===== src/rtl/alu_op_decoder_if.sv =====
// Handshake and decoded-field bundle between the fetch queue, the decoder and the ALU stage.
// The slave modport is the decoder's view; master is the upstream/downstream environment.
interface alu_op_decoder_if #(
    parameter int CNT_W = 16
);
    logic             in_valid;
    logic             in_ready;
    logic [31:0]      instr;
    logic             out_valid;
    logic             out_ready;
    logic [4:0]       op_code;
    logic [4:0]       shamt;
    logic [4:0]       rs_addr;
    logic [4:0]       rt_addr;
    logic [4:0]       rd_addr;
    logic             wr_en;
    logic             is_jr;
    logic             illegal;
    logic [CNT_W-1:0] illegal_count;

    modport slave (
        input  in_valid, instr, out_ready,
        output in_ready, out_valid, op_code, shamt, rs_addr, rt_addr, rd_addr,
               wr_en, is_jr, illegal, illegal_count
    );

    modport master (
        output in_valid, instr, out_ready,
        input  in_ready, out_valid, op_code, shamt, rs_addr, rt_addr, rd_addr,
               wr_en, is_jr, illegal, illegal_count
    );
endinterface


===== src/rtl/alu_op_decoder.sv =====
// R-type MIPS decode stage: registered 1-cycle decode behind a 2-entry skid buffer,
// with a saturating count of accepted illegal instructions.
module alu_op_decoder #(
    parameter int         CNT_W      = 16,
    parameter logic [4:0] ILLEGAL_OP = 5'd12
) (
    input logic              clk,
    input logic              rst,
    alu_op_decoder_if.slave  bus
);
    typedef struct packed {
        logic [4:0] op;
        logic [4:0] shamt;
        logic [4:0] rs;
        logic [4:0] rt;
        logic [4:0] rd;
        logic       wr_en;
        logic       is_jr;
        logic       illegal;
    } dec_t;

    localparam logic [1:0] ST_EMPTY = 2'd0;
    localparam logic [1:0] ST_ONE   = 2'd1;
    localparam logic [1:0] ST_TWO   = 2'd2;

    localparam dec_t RST_FIELDS = '{ILLEGAL_OP, 5'd0, 5'd0, 5'd0, 5'd0, 1'b0, 1'b0, 1'b0};

    function automatic dec_t decode(input logic [31:0] w);
        dec_t d;
        d.op      = ILLEGAL_OP;
        d.illegal = 1'b1;
        d.shamt   = w[10:6];
        d.rs      = w[25:21];
        d.rt      = w[20:16];
        d.rd      = w[15:11];
        if (w == '0) begin
            d.op      = 5'd12;
            d.illegal = 1'b0;
        end else if (w[31:26] == '0) begin
            d.illegal = 1'b0;
            case (w[5:0])
                6'h20:   d.op = 5'd0;
                6'h21:   d.op = 5'd1;
                6'h22:   d.op = 5'd2;
                6'h23:   d.op = 5'd3;
                6'h24:   d.op = 5'd4;
                6'h25:   d.op = 5'd5;
                6'h27:   d.op = 5'd6;
                6'h2A:   d.op = 5'd7;
                6'h00:   d.op = 5'd8;
                6'h02:   d.op = 5'd9;
                6'h03:   d.op = 5'd10;
                6'h08:   d.op = 5'd11;
                default: begin
                    d.op      = ILLEGAL_OP;
                    d.illegal = 1'b1;
                end
            endcase
        end
        d.wr_en = !d.illegal && (d.op <= 5'd10) && (d.rd != 5'd0);
        d.is_jr = !d.illegal && (d.op == 5'd11);
        return d;
    endfunction

    logic [1:0]       state_q, state_d;
    dec_t             out_q, out_d;
    dec_t             skid_q, skid_d;
    logic             in_ready_q, in_ready_d;
    logic [CNT_W-1:0] cnt_q, cnt_d;

    logic accept, deliver;
    dec_t dec_in;

    assign dec_in  = decode(bus.instr);
    assign accept  = bus.in_valid && in_ready_q;
    assign deliver = (state_q != ST_EMPTY) && bus.out_ready;

    always_comb begin
        state_d = state_q;
        out_d   = out_q;
        skid_d  = skid_q;
        cnt_d   = cnt_q;
        case (state_q)
            ST_EMPTY: begin
                if (accept) begin
                    state_d = ST_ONE;
                    out_d   = dec_in;
                end
            end
            ST_ONE: begin
                if (accept && deliver) begin
                    out_d = dec_in;
                end else if (accept) begin
                    state_d = ST_TWO;
                    skid_d  = dec_in;
                end else if (deliver) begin
                    state_d = ST_EMPTY;
                end
            end
            ST_TWO: begin
                // in_ready is low here, so a delivery can only promote the skid entry
                if (deliver) begin
                    state_d = ST_ONE;
                    out_d   = skid_q;
                end
            end
            default: state_d = ST_EMPTY;
        endcase
        if (accept && dec_in.illegal && (cnt_q != '1)) begin
            cnt_d = cnt_q + 1'b1;
        end
        in_ready_d = (state_d != ST_TWO);
    end

    always_ff @(posedge clk) begin
        if (rst) begin
            state_q    <= ST_EMPTY;
            out_q      <= RST_FIELDS;
            skid_q     <= RST_FIELDS;
            in_ready_q <= 1'b1;
            cnt_q      <= '0;
        end else begin
            state_q    <= state_d;
            out_q      <= out_d;
            skid_q     <= skid_d;
            in_ready_q <= in_ready_d;
            cnt_q      <= cnt_d;
        end
    end

    assign bus.in_ready      = in_ready_q;
    assign bus.out_valid     = (state_q != ST_EMPTY);
    assign bus.op_code       = out_q.op;
    assign bus.shamt         = out_q.shamt;
    assign bus.rs_addr       = out_q.rs;
    assign bus.rt_addr       = out_q.rt;
    assign bus.rd_addr       = out_q.rd;
    assign bus.wr_en         = out_q.wr_en;
    assign bus.is_jr         = out_q.is_jr;
    assign bus.illegal       = out_q.illegal;
    assign bus.illegal_count = cnt_q;
endmodule


===== src/flat_wrapper.sv =====
// flat-port wrapper written by rule: the top's interface ports become plain ports
module alu_op_decoder_flat 
#(
    parameter int         CNT_W      = 16,
    parameter logic [4:0] ILLEGAL_OP = 5'd12
)
  (clk, rst, bus_in_valid, bus_instr, bus_out_ready, bus_in_ready, bus_out_valid, bus_op_code, bus_shamt, bus_rs_addr, bus_rt_addr, bus_rd_addr, bus_wr_en, bus_is_jr, bus_illegal, bus_illegal_count);
  alu_op_decoder_if #(.CNT_W(CNT_W)) bus_i ();
  input logic clk;
  input logic rst;
  input wire logic [$bits(bus_i.in_valid)-1:0] bus_in_valid;
  input wire logic [$bits(bus_i.instr)-1:0] bus_instr;
  input wire logic [$bits(bus_i.out_ready)-1:0] bus_out_ready;
  output wire logic [$bits(bus_i.in_ready)-1:0] bus_in_ready;
  output wire logic [$bits(bus_i.out_valid)-1:0] bus_out_valid;
  output wire logic [$bits(bus_i.op_code)-1:0] bus_op_code;
  output wire logic [$bits(bus_i.shamt)-1:0] bus_shamt;
  output wire logic [$bits(bus_i.rs_addr)-1:0] bus_rs_addr;
  output wire logic [$bits(bus_i.rt_addr)-1:0] bus_rt_addr;
  output wire logic [$bits(bus_i.rd_addr)-1:0] bus_rd_addr;
  output wire logic [$bits(bus_i.wr_en)-1:0] bus_wr_en;
  output wire logic [$bits(bus_i.is_jr)-1:0] bus_is_jr;
  output wire logic [$bits(bus_i.illegal)-1:0] bus_illegal;
  output wire logic [$bits(bus_i.illegal_count)-1:0] bus_illegal_count;
  assign bus_i.in_valid = bus_in_valid;
  assign bus_i.instr = bus_instr;
  assign bus_i.out_ready = bus_out_ready;
  assign bus_in_ready = bus_i.in_ready;
  assign bus_out_valid = bus_i.out_valid;
  assign bus_op_code = bus_i.op_code;
  assign bus_shamt = bus_i.shamt;
  assign bus_rs_addr = bus_i.rs_addr;
  assign bus_rt_addr = bus_i.rt_addr;
  assign bus_rd_addr = bus_i.rd_addr;
  assign bus_wr_en = bus_i.wr_en;
  assign bus_is_jr = bus_i.is_jr;
  assign bus_illegal = bus_i.illegal;
  assign bus_illegal_count = bus_i.illegal_count;
  alu_op_decoder #(.CNT_W(CNT_W), .ILLEGAL_OP(ILLEGAL_OP)) u_core (.clk(clk), .rst(rst), .bus(bus_i));
endmodule

===== config.mk =====
export PLATFORM = asap7
export DESIGN_NAME = alu_op_decoder_flat
export DESIGN_NICKNAME = d
export VERILOG_FILES = /design/src/rtl/alu_op_decoder_if.sv /design/src/rtl/alu_op_decoder.sv /design/src/flat_wrapper.sv
export SDC_FILE = /design/constraint.sdc
export NUM_CORES = 1
export LEC_CHECK = 0
export ABC_AREA = 1
export BUFFER_PORTS_ARGS = -buffer_cell BUFx2_ASAP7_75t_R
export CAP_MARGIN = 5
export CORE_UTILIZATION = 59
export CORNER = TC
export CTS_BUF_LIST = BUFx4_ASAP7_75t_R
export DETAILED_ROUTE_END_ITERATION = 10
export PLACE_DENSITY_LB_ADDON = 0.25
export SLEW_MARGIN = 40
export SYNTH_ARGS = -nofsm -noshare
export SYNTH_HDL_FRONTEND = slang
export SYNTH_SLANG_ARGS = --single-unit
export TNS_END_PERCENT = 100

===== constraint.sdc =====
# times in ps, capacitances in fF
create_clock -name clk -period 330 [get_ports clk]
set_input_delay 66 -clock clk [delete_from_list [all_inputs] [get_ports clk]]
set_output_delay 66 -clock clk [all_outputs]
set_load 0.5 [all_outputs]

==> impl_metrics.json, run 1 <==
{
  "setup_ws_ps": 12.4,
  "wire_per_inst_um": 1.63,
  "routed_via_density": 6.45,
  "yosysSeqAreaShare_pct": 33.9,
  "critPathLaunchType": "register",
  "tightest_slew_ps": 130,
  "drv_slew": 0,
  "rrSetupSlack_ps": 12,
  "synth_top_cell_area_share_pct": 33.9,
  "dp.cells": 660,
  "ys_ff_latch": 73,
  "finalClockSkew_ps": 4.01,
  "htree_levels": 3,
  "critPathKind": "reg2reg",
  "syn2layout_area_growth_pct": 15.4,
  "cts-root-buf": "BUFx4",
  "grt_util_all_layers_pct": 9.33,
  "rsz0062_at_grt": "false",
  "die_y_um": 12.3,
  "clk_pin_slew_ps": 23,
  "crit_top_cell": "NOR2x2",
  "synth_area_per_cell_um2": 0.122,
  "grt_max_degree": 41,
  "synth-warning-count": 1,
  "cts_buffer_depth": 2,
  "crit_path_top_delay_cell": "DFFHQNx1",
  "cts_buffers": 9,
  "ys_top_cells_by_area": "DFFHQNx1 34%, NOR2x1 8.4%, OA21x2 8.1%",
  "fillCellCount": 577,
  "layout_common_cells": "80 x BUFx2, 77 x INVx1, 73 x DFFHQNx1, 60 x NOR2x1, 50 x OA21x2",
  "layout.nets": 637,
  "cellLeakagePower_nw": 63.3,
  "drive_gt1_share_pct": 38.3,
  "fin_crit_ps": 318,
  "worstHoldPathType": "in2reg",
  "dp_slack_ps": 5.58,
  "min_period_over_period_pct": 96.3,
  "critical_path.endpoint_type": "register",
  "cp.arrival_ps": 365,
  "grt_pass1_wl_um": 1860,
  "rr_startpoint": "u_core.bus.illegal_count[1]",
  "via_count": 4387,
  "hold-path-endpoint": "u_core.bus.illegal_count[0]",
  "crit_path_cell_trace": "NOR2x2, NAND2x2, NOR2x2, NAND3x2, NOR3x2, NAND3x2, NOR2x2, NOR2x2, BUFx4f, NAND2x1, AOI21x1",
  "drt_pass1_iterations": 4,
  "synthCells": 514,
  "timing.max_cap.violations": 0,
  "multi_input_area_um2": 35.0,
  "core_area_um2": 102,
  "drt_iter0_drc": 44,
  "r2r_end": "u_core.bus.illegal_count[13]",
  "ioPinCount": 82,
  "min_from": "rst",
  "dp_hpwl_um": 844,
  "synth.distinct_cells": 32,
  "critPathMaxStageDelay_ps": 70,
  "path_buf_inv": 1,
  "postRouteAntennaNets": 0,
  "whs_path_depth": 4,
  "grt_pass1_vias": 4352,
  "status": "complete, no violations",
  "stdcell_count": 680,
  "drt_wl_total_um": 1110,
  "drc": 0,
  "cts_sinks": 73,
  "path_delay_family": "simple AND/OR/NAND/NOR gates",
  "powerDensity_nw_per_um2": 7610,
  "max_slew_margin_pct": 59.3,
  "syn_nets": 550,
  "cts_tree": "built",
  "dieArea_um2": 152,
  "utilization_pct": 70.6,
  "rows": 37,
  "fmax_ghz": 3.15,
  "synth_top_cell_by_area": "DFFHQNx1",
  "setup_violations": 0,
  "crit_required_ps": 377,
  "synth.cell_area_um2": 62.7,
  "clock_latency_ps": 63,
  "cp_num_cells": 11,
  "grt-ovfl-total": 0,
  "setup_tns_ps": 0,
  "gp_congestion": 0.519,
  "hold_viol": 0,
  "path_max_fanout": 5,
  "regArea_um2": 21.3,
  "io_buffers": 80,
  "antenna_cells": 0,
  "postCtsHoldBufs": 0,
  "start_util_pct": 61.2,
  "peakVddDrop_mv": 3.75,
  "die_w_um": 12.3,
  "reg2reg_depth": 11,
  "final_common_cell": "BUFx2"
}
[synthesized netlist by cell type]
master    number
INVx1         78
DFFHQNx1      73
NOR2x1        60
OA21x2        50
AO21x1        45
AOI21x1       40
NAND2x1       33
BUFx2         25
OAI21x1       25
NAND2x2       14
XOR2x2        13
NOR2x2         9
AND2x2         6
INVx2          6
OA211x2        6
NAND3x1        5
AND3x1         4
OR3x1          3
AOI221x1       2
INVx3          2
INVx4          2
NAND3x2        2
NOR3x1         2
AO221x1        1
AOI211x1       1
BUFx12f        1
BUFx4          1
BUFx4f         1
NOR3x2         1
OAI22x1        1
OR4x1          1
TIELOx1        1
[worst min-delay path, stage by stage]
cell and delay, ps:
BUFx2 15, INVx1 11, OAI21x1 8, NOR2x1 8
[metrics by stage]
step           hold slack [ps]  power (mW)  instance area [um^2]
6_report                  31.0       0.551                  72.4
3_5_place_dp              53.6       0.405                  70.5
4_1_cts                   29.8       0.551                  71.9
5_1_grt                   29.2       0.567                  72.4
3_3_place_gp              53.1       0.404                  70.5
2_1_floorplan             51.9       0.375                  62.7
[state kept, by name (all words and copies together) (netlist names), 2 cells and up]
register,count
u_core.bus.rs_addr,5
u_core.bus.shamt,5
u_core.skid_q,27
u_core.bus.rt_addr,5
u_core.state_q,2
u_core.bus.illegal_count,16
u_core.bus.op_code,4
u_core.bus.rd_addr,5
[cells by family after synthesis]
| kind of cell | count (synthesis) | share of synthesized area [%] |
|---|---|---|
| compound gates | 171 | 29.0 |
| other cells | 1 | 0.0697 |
| xor+xnor | 13 | 3.32 |
| simple gates | 140 | 23.5 |
| flops | 73 | 33.9 |
| buf+inv | 116 | 10.2 |
[routing by layer]
metal  track usage [%]  vias to the layer above  wire length [um]  part of all wire [%]
M1                   -                     1802                 -                     -
M2                20.4                     2328               415                    38
M3                18.8                      207               531                    48
M4                3.14                       50               111                    10
M5                3.16                        0                47                   4.2
M6                   0                        0                 0                     0
M7                   0                        -                 0                     0
[layout make-up]
type / instances / area share [%]
Tie cell: 1 / 0.0604
Sequential cell: 73 / 29.4
Clock buffer: 10 / 1.41
Clock inverter: 6 / 0.584
Multi-Input combinational cell: 324 / 48.3
Timing Repair Buffer: 104 / 11.6
Inverter: 88 / 5.66
Tap cell: 74 / 2.98
[worst max path at each step]
stage	startpoint	slack [ps]	endpoint
final	u_core.bus.illegal_count[1]	12	u_core.bus.illegal_count[13]
after global routing	u_core.bus.illegal_count[0]	0.1	u_core.bus.illegal_count[6]
after CTS	u_core.bus.illegal_count[0]	8	u_core.bus.illegal_count[9]
after detailed placement	bus_instr[3]	6	u_core.bus.illegal_count[9]
after global placement	bus_instr[3]	12	u_core.bus.illegal_count[9]
after floorplan	u_core.bus.illegal_count[0]	16	u_core.bus.illegal_count[3]
[power by group]
group,switching (mW),internal [mW],leakage [nW]
Combinational,0.0569,0.0517,45.5
Clock,0.0958,0.0607,1.63
Sequential,0.00720,0.279,16.2
Total,0.160,0.391,63.3
[timing repair]
item,4_1_cts,5_1_grt
resized for setup,0,2
setup buffers,0,4
setup endpoints to repair,0,11
(Power assumes the default switching activity.)
==> run 2, diff against run 1 <==
--- a/config.mk
+++ b/config.mk
@@ -12,6 +12,7 @@
 export CORNER = TC
 export CTS_BUF_LIST = BUFx4_ASAP7_75t_R
 export DETAILED_ROUTE_END_ITERATION = 10
+export MAX_ROUTING_LAYER = M5
 export PLACE_DENSITY_LB_ADDON = 0.25
 export SLEW_MARGIN = 40
 export SYNTH_ARGS = -nofsm -noshare
==> run 2 against run 1 <==
  * Clock power about the same
  * Critical endpoint is now u_core.bus.illegal_count[10]
  * Worst hold slack worse by 1.9 ps
  * Sequential power about the same
  * Maximum frequency shrank 0.48%
  * Combinational power is essentially flat
  * Via count fell by 0.50%
  * Setup slack got worse by 1.5 ps
  * Critical path type unchanged
  * Highest routed layer unchanged
  * Utilization up 0.085 points
  * First-iteration DRC count is 6.8% higher
  * Cell count up 0.15%
  * Register-to-register slack got worse by 2 ps
  * Largest power group unchanged
==> impl_metrics.json, run 2 (same netlist as run 1, synthesis figures left out) <==
{
  "power_frac_comb_pct": 19.6,
  "critPathLaunchType": "register",
  "crit_required_ps": 379,
  "hold_viol": 0,
  "worstHoldPathType": "in2reg",
  "ioPinCount": 82,
  "cts_tree": "built",
  "status": "complete, no violations",
  "max_slew_margin_pct": 57.3,
  "critical_path.endpoint_type": "register",
  "path_max_fanout": 8,
  "drc": 0,
  "syn2layout_area_growth_pct": 15.6,
  "fmax_ghz": 3.13,
  "crit_path_top_delay_cell": "DFFHQNx1",
  "clock_power_share_pct": 28.4,
  "cp_num_cells": 11,
  "crit_top_cell": "NOR2x2",
  "drv_slew": 0,
  "via_count": 4365,
  "layout_common_cells": "80 x BUFx2, 77 x INVx1, 73 x DFFHQNx1, 60 x NOR2x1, 50 x OA21x2",
  "clk_pin_slew_ps": 23,
  "setup_ws_ps": 10.8,
  "setup_violations": 0,
  "critPathMaxStageDelay_ps": 69,
  "postCtsHoldBufs": 0,
  "wire_per_inst_um": 1.64,
  "pwr-share-seq_pct": 52.0,
  "drt_wl_total_um": 1120,
  "clock_latency_ps": 63,
  "path_buf_inv": 1,
  "tightest_slew_ps": 137,
  "whs_path_depth": 4,
  "grt-ovfl-total": 0,
  "cts_sinks": 73,
  "grt_pass1_vias": 4301,
  "io_buffers": 80,
  "path_delay_family": "simple AND/OR/NAND/NOR gates",
  "regMostFlops": "u_core.skid_q",
  "reg2reg_depth": 11,
  "core_area_um2": 102,
  "peakVddDrop_mv": 3.76,
  "critPathKind": "reg2reg",
  "dieArea_um2": 152,
  "utilization_pct": 70.7,
  "timing.max_cap.violations": 0,
  "finalClockSkew_ps": 3.69,
  "cts_buffer_depth": 2,
  "powerDensity_nw_per_um2": 7590,
  "drt_iter0_drc": 47,
  "largest_reg_flops": 27,
  "start_util_pct": 61.2,
  "cellLeakagePower_nw": 63.6,
  "drt_pass1_iterations": 3,
  "rows": 37,
  "gp_congestion": 0.547,
  "routed_via_density": 6.41,
  "p_int_mw": 0.391,
  "min_period_over_period_pct": 96.7,
  "die_y_um": 12.3,
  "dp_hpwl_um": 850,
  "drive_gt1_share_pct": 38.4,
  "cts_buffers": 9,
  "power_switching_mw": 0.159,
  "dp_slack_ps": 6.67,
  "postRouteAntennaNets": 0,
  "final_common_cell": "BUFx2",
  "fin_crit_ps": 319,
  "layout.nets": 638,
  "grt_max_degree": 41,
  "switching_share_pct": 29.0,
  "setup_tns_ps": 0,
  "antenna_cells": 0,
  "grt_pass1_wl_um": 1860,
  "cts-root-buf": "BUFx4",
  "fillCellCount": 544,
  "htree_levels": 3,
  "cp.arrival_ps": 368,
  "die_w_um": 12.3,
  "crit_path_cell_trace": "NOR2x2, NAND2x2, NOR2x2, NAND3x2, NOR3x2, NAND3x2, NOR2x2, NOR2x2, BUFx12f, NAND2x2, AOI21x1",
  "grt_util_all_layers_pct": 12.2
}
[run 2: cell count changes in the layout (fill, tap and decap cells not counted), sizes merged]
| cell | before | now |
|---|---|---|
| BUF | 114 | 115 |
[run 2: metal layers]
layer	part of all wire [%]	global-route usage, %	routed length [um]
M7	0	-	0
M4	9.0	2.79	101
M2	38	20.9	429
M5	4.6	3.35	51
M3	48	18.8	535
M6	0	-	0
[run 2: worst min-delay path, delay by kind of cell]
family	cells	cell delay [ps]
buf+inv	2	25
compound gates	1	8
simple gates	1	8
[run 2: layout make-up]
class	instances	area (um^2)	area share, %
tap	74	2.16	2.98
multi-input combinational	324	35.0	48.3
clock inverter	6	0.423	0.583
timing repair buffer	105	8.46	11.7
clock buffer	10	1.02	1.41
inverter	88	4.10	5.65
sequential	73	21.3	29.4
tie	1	0.0437	0.0603
[run 2: what timing repair did]
action | in CTS | in global routing
resized for setup | 0 | 2
hold endpoints to repair | 0 | 0
setup buffers | 0 | 5
setup endpoints to repair | 0 | 12
[run 2: final timing paths]
| check | start | slack (ps) | to |
|---|---|---|---|
| max | u_core.bus.illegal_count[0] | 11 | u_core.bus.illegal_count[10] |
| min | rst | 29 | u_core.bus.illegal_count[0] |
| max reg2reg | u_core.bus.illegal_count[0] | 11 | u_core.bus.illegal_count[10] |
| min reg2reg | u_core.bus.illegal_count[15] | 53 | u_core.bus.illegal_count[15] |
[run 2: stage by stage]
step / cells / total power [mW] / area, um^2 / hold WS (ps)
after floorplan: 514 / 0.375 / 62.7 / 51.9
after global placement: 660 / 0.404 / 70.5 / 53.1
after detailed placement: 660 / 0.405 / 70.5 / 53.6
after CTS: 676 / 0.552 / 71.9 / 27.9
after global routing: 681 / 0.567 / 72.5 / 28.1
final: 681 / 0.550 / 72.5 / 29.0
[run 2: power groups by stage]
stage | Sequential [mW] | Combinational [mW] | Clock [mW]
finish | 0.286 | 0.108 | 0.156
global route | 0.287 | 0.114 | 0.166
CTS | 0.286 | 0.108 | 0.158
detailed placement | 0.297 | 0.107 | 0
global placement | 0.297 | 0.106 | 0
floorplan | 0.297 | 0.0789 | 0
==> run 3, diff against run 2 <==
--- a/config.mk
+++ b/config.mk
@@ -10,7 +10,7 @@
 export CAP_MARGIN = 5
 export CORE_UTILIZATION = 59
 export CORNER = TC
-export CTS_BUF_LIST = BUFx4_ASAP7_75t_R
+export CTS_BUF_LIST = BUFx8_ASAP7_75t_R
 export DETAILED_ROUTE_END_ITERATION = 10
 export MAX_ROUTING_LAYER = M5
 export PLACE_DENSITY_LB_ADDON = 0.25
==> run 3 against run 2 <==
  * Non-clock buffer count is 2 lower
  * Via count hardly changed
  * Sequential share of layout area is 0.22 points lower
  * Clock power is 33% higher
  * Clock skew is 1.0 ps lower
  * Utilization is 0.53 points higher
  * Critical path type unchanged
  * Highest routed layer unchanged
==> impl_metrics.json, run 3 (same netlist as run 1, synthesis figures left out) <==
{
  "rows": 37,
  "drt_pass1_iterations": 4,
  "regArea_um2": 21.3,
  "layout_common_cells": "80 x BUFx2, 78 x INVx1, 73 x DFFHQNx1, 60 x NOR2x1, 50 x OA21x2",
  "timing.max_cap.violations": 0,
  "htree_levels": 3,
  "cp.arrival_ps": 355,
  "cts_sinks": 73,
  "grt_pass1_wl_um": 1880,
  "grt_util_all_layers_pct": 12.2,
  "final_common_cell": "BUFx2",
  "fmax_ghz": 3.14,
  "drc": 0,
  "regMostFlops": "u_core.skid_q",
  "p_total_mw": 0.603,
  "cts_buffers": 9,
  "clk_pin_slew_ps": 16,
  "die_w_um": 12.3,
  "routed_via_density": 6.43,
  "start_util_pct": 61.2,
  "tightest_slew_ps": 134,
  "postCtsHoldBufs": 0,
  "rsz0062_at_grt": "true",
  "r2r_end": "u_core.bus.illegal_count[10]",
  "hold_viol": 0,
  "grt-ovfl-total": 0,
  "setup_tns_ps": 0,
  "drive_gt1_share_pct": 38.0,
  "max_slew_margin_pct": 58.2,
  "grt_pass1_vias": 4296,
  "cts_tree": "built",
  "die_y_um": 12.3,
  "syn2layout_area_growth_pct": 16.4,
  "drt_wl_total_um": 1110,
  "powerDensity_nw_per_um2": 8260,
  "drt_iter0_drc": 75,
  "min_from": "rst",
  "reg2reg_depth": 11,
  "via_count": 4364,
  "peakVddDrop_mv": 5.93,
  "cts_buffer_depth": 2,
  "worstHoldPathType": "in2reg",
  "antenna_cells": 0,
  "cts-root-buf": "BUFx8",
  "drv_slew": 0,
  "cellLeakagePower_nw": 64.4,
  "fillCellCount": 544,
  "gp_congestion": 0.547,
  "largest_reg_flops": 27,
  "hold-path-endpoint": "u_core.bus.illegal_count[0]",
  "critPathLaunchType": "register",
  "wire_per_inst_um": 1.64,
  "core_area_um2": 102,
  "clock_latency_ps": 53,
  "min_period_over_period_pct": 96.6,
  "multi_input_area_um2": 35.0,
  "finalClockSkew_ps": 2.66,
  "grt_max_degree": 41,
  "setup_violations": 0,
  "postRouteAntennaNets": 0,
  "whs_path_depth": 4,
  "critical_path.endpoint_type": "register",
  "io_buffers": 80,
  "crit_required_ps": 366,
  "rr_startpoint": "u_core.bus.illegal_count[1]",
  "dp_hpwl_um": 850,
  "layout.nets": 636,
  "fin_crit_ps": 319,
  "path_max_fanout": 8,
  "critPathKind": "reg2reg",
  "ioPinCount": 82,
  "fin_area_um2": 73.0,
  "rrSetupSlack_ps": 11,
  "status": "complete, no violations",
  "place_area_um2": 70.5,
  "dieArea_um2": 152
}
==> run 3: worst max path at each step <==
stage	start	cells past startpoint	to	slack, ps
3_3_place_gp	bus_instr[3]	12	u_core.bus.illegal_count[9]	12
4_1_cts	u_core.bus.illegal_count[0]	11	u_core.bus.illegal_count[9]	5
3_5_place_dp	bus_instr[3]	12	u_core.bus.illegal_count[7]	7
5_1_grt	u_core.bus.illegal_count[1]	11	u_core.bus.illegal_count[6]	-0.4
2_1_floorplan	u_core.bus.illegal_count[0]	11	u_core.bus.illegal_count[3]	16
6_report	u_core.bus.illegal_count[1]	11	u_core.bus.illegal_count[10]	11
==> run 3: per-stage QoR <==
step	hold WS [ps]	worst slack [ps]	util, %	std cells
floorplan	51.9	16.1	-	514
global placement	53.1	12.2	68.7	660
detailed placement	53.6	6.67	68.7	660
CTS	41.0	5.23	70.9	676
global route	41.9	-0.368	71.3	679
finish	41.4	11.2	71.3	679
==> run 3: critical path, stage by stage (launching register included) <==
cell and delay, ps:
DFFHQNx1 67, NOR2x2 23, NAND2x2 18, NOR2x2 18
NAND3x2 30, NOR3x2 23, NAND3x2 27, NOR2x2 17
NOR2x2 22, BUFx12f 28, NAND2x2 10, AOI21x1 12
==> run 3: layout make-up <==
cell class | instances | share of cell area, %
clock inverter | 6 | 0.559
tap | 74 | 2.95
clock buffer | 10 | 2.40
multi-input combinational | 324 | 47.9
inverter | 88 | 5.61
timing repair buffer | 103 | 11.3
tie | 1 | 0.0599
sequential | 73 | 29.1
==> run 3: power breakdown <==
part / total (mW) / internal, mW / switching, mW
sequential: 0.289 / 0.281 / 0.00731
clock: 0.207 / 0.109 / 0.0985
combinational: 0.108 / 0.0510 / 0.0564
==> run 3: per-layer routing <==
layer,routed length (um),track usage [%],vias up
M6,0,-,0
M7,0,-,-
M1,-,-,1801
M4,100,2.95,49
M3,546,19.1,193
M5,42,2.58,0
M2,425,21.1,2321
==> run 3: timing repair <==
action | 4_1_cts | 5_1_grt
endpoints found under the hold margin | 0 | 0
endpoints found under the setup margin | 0 | 12
setup buffers | 0 | 3
gates resized for setup | 0 | 2
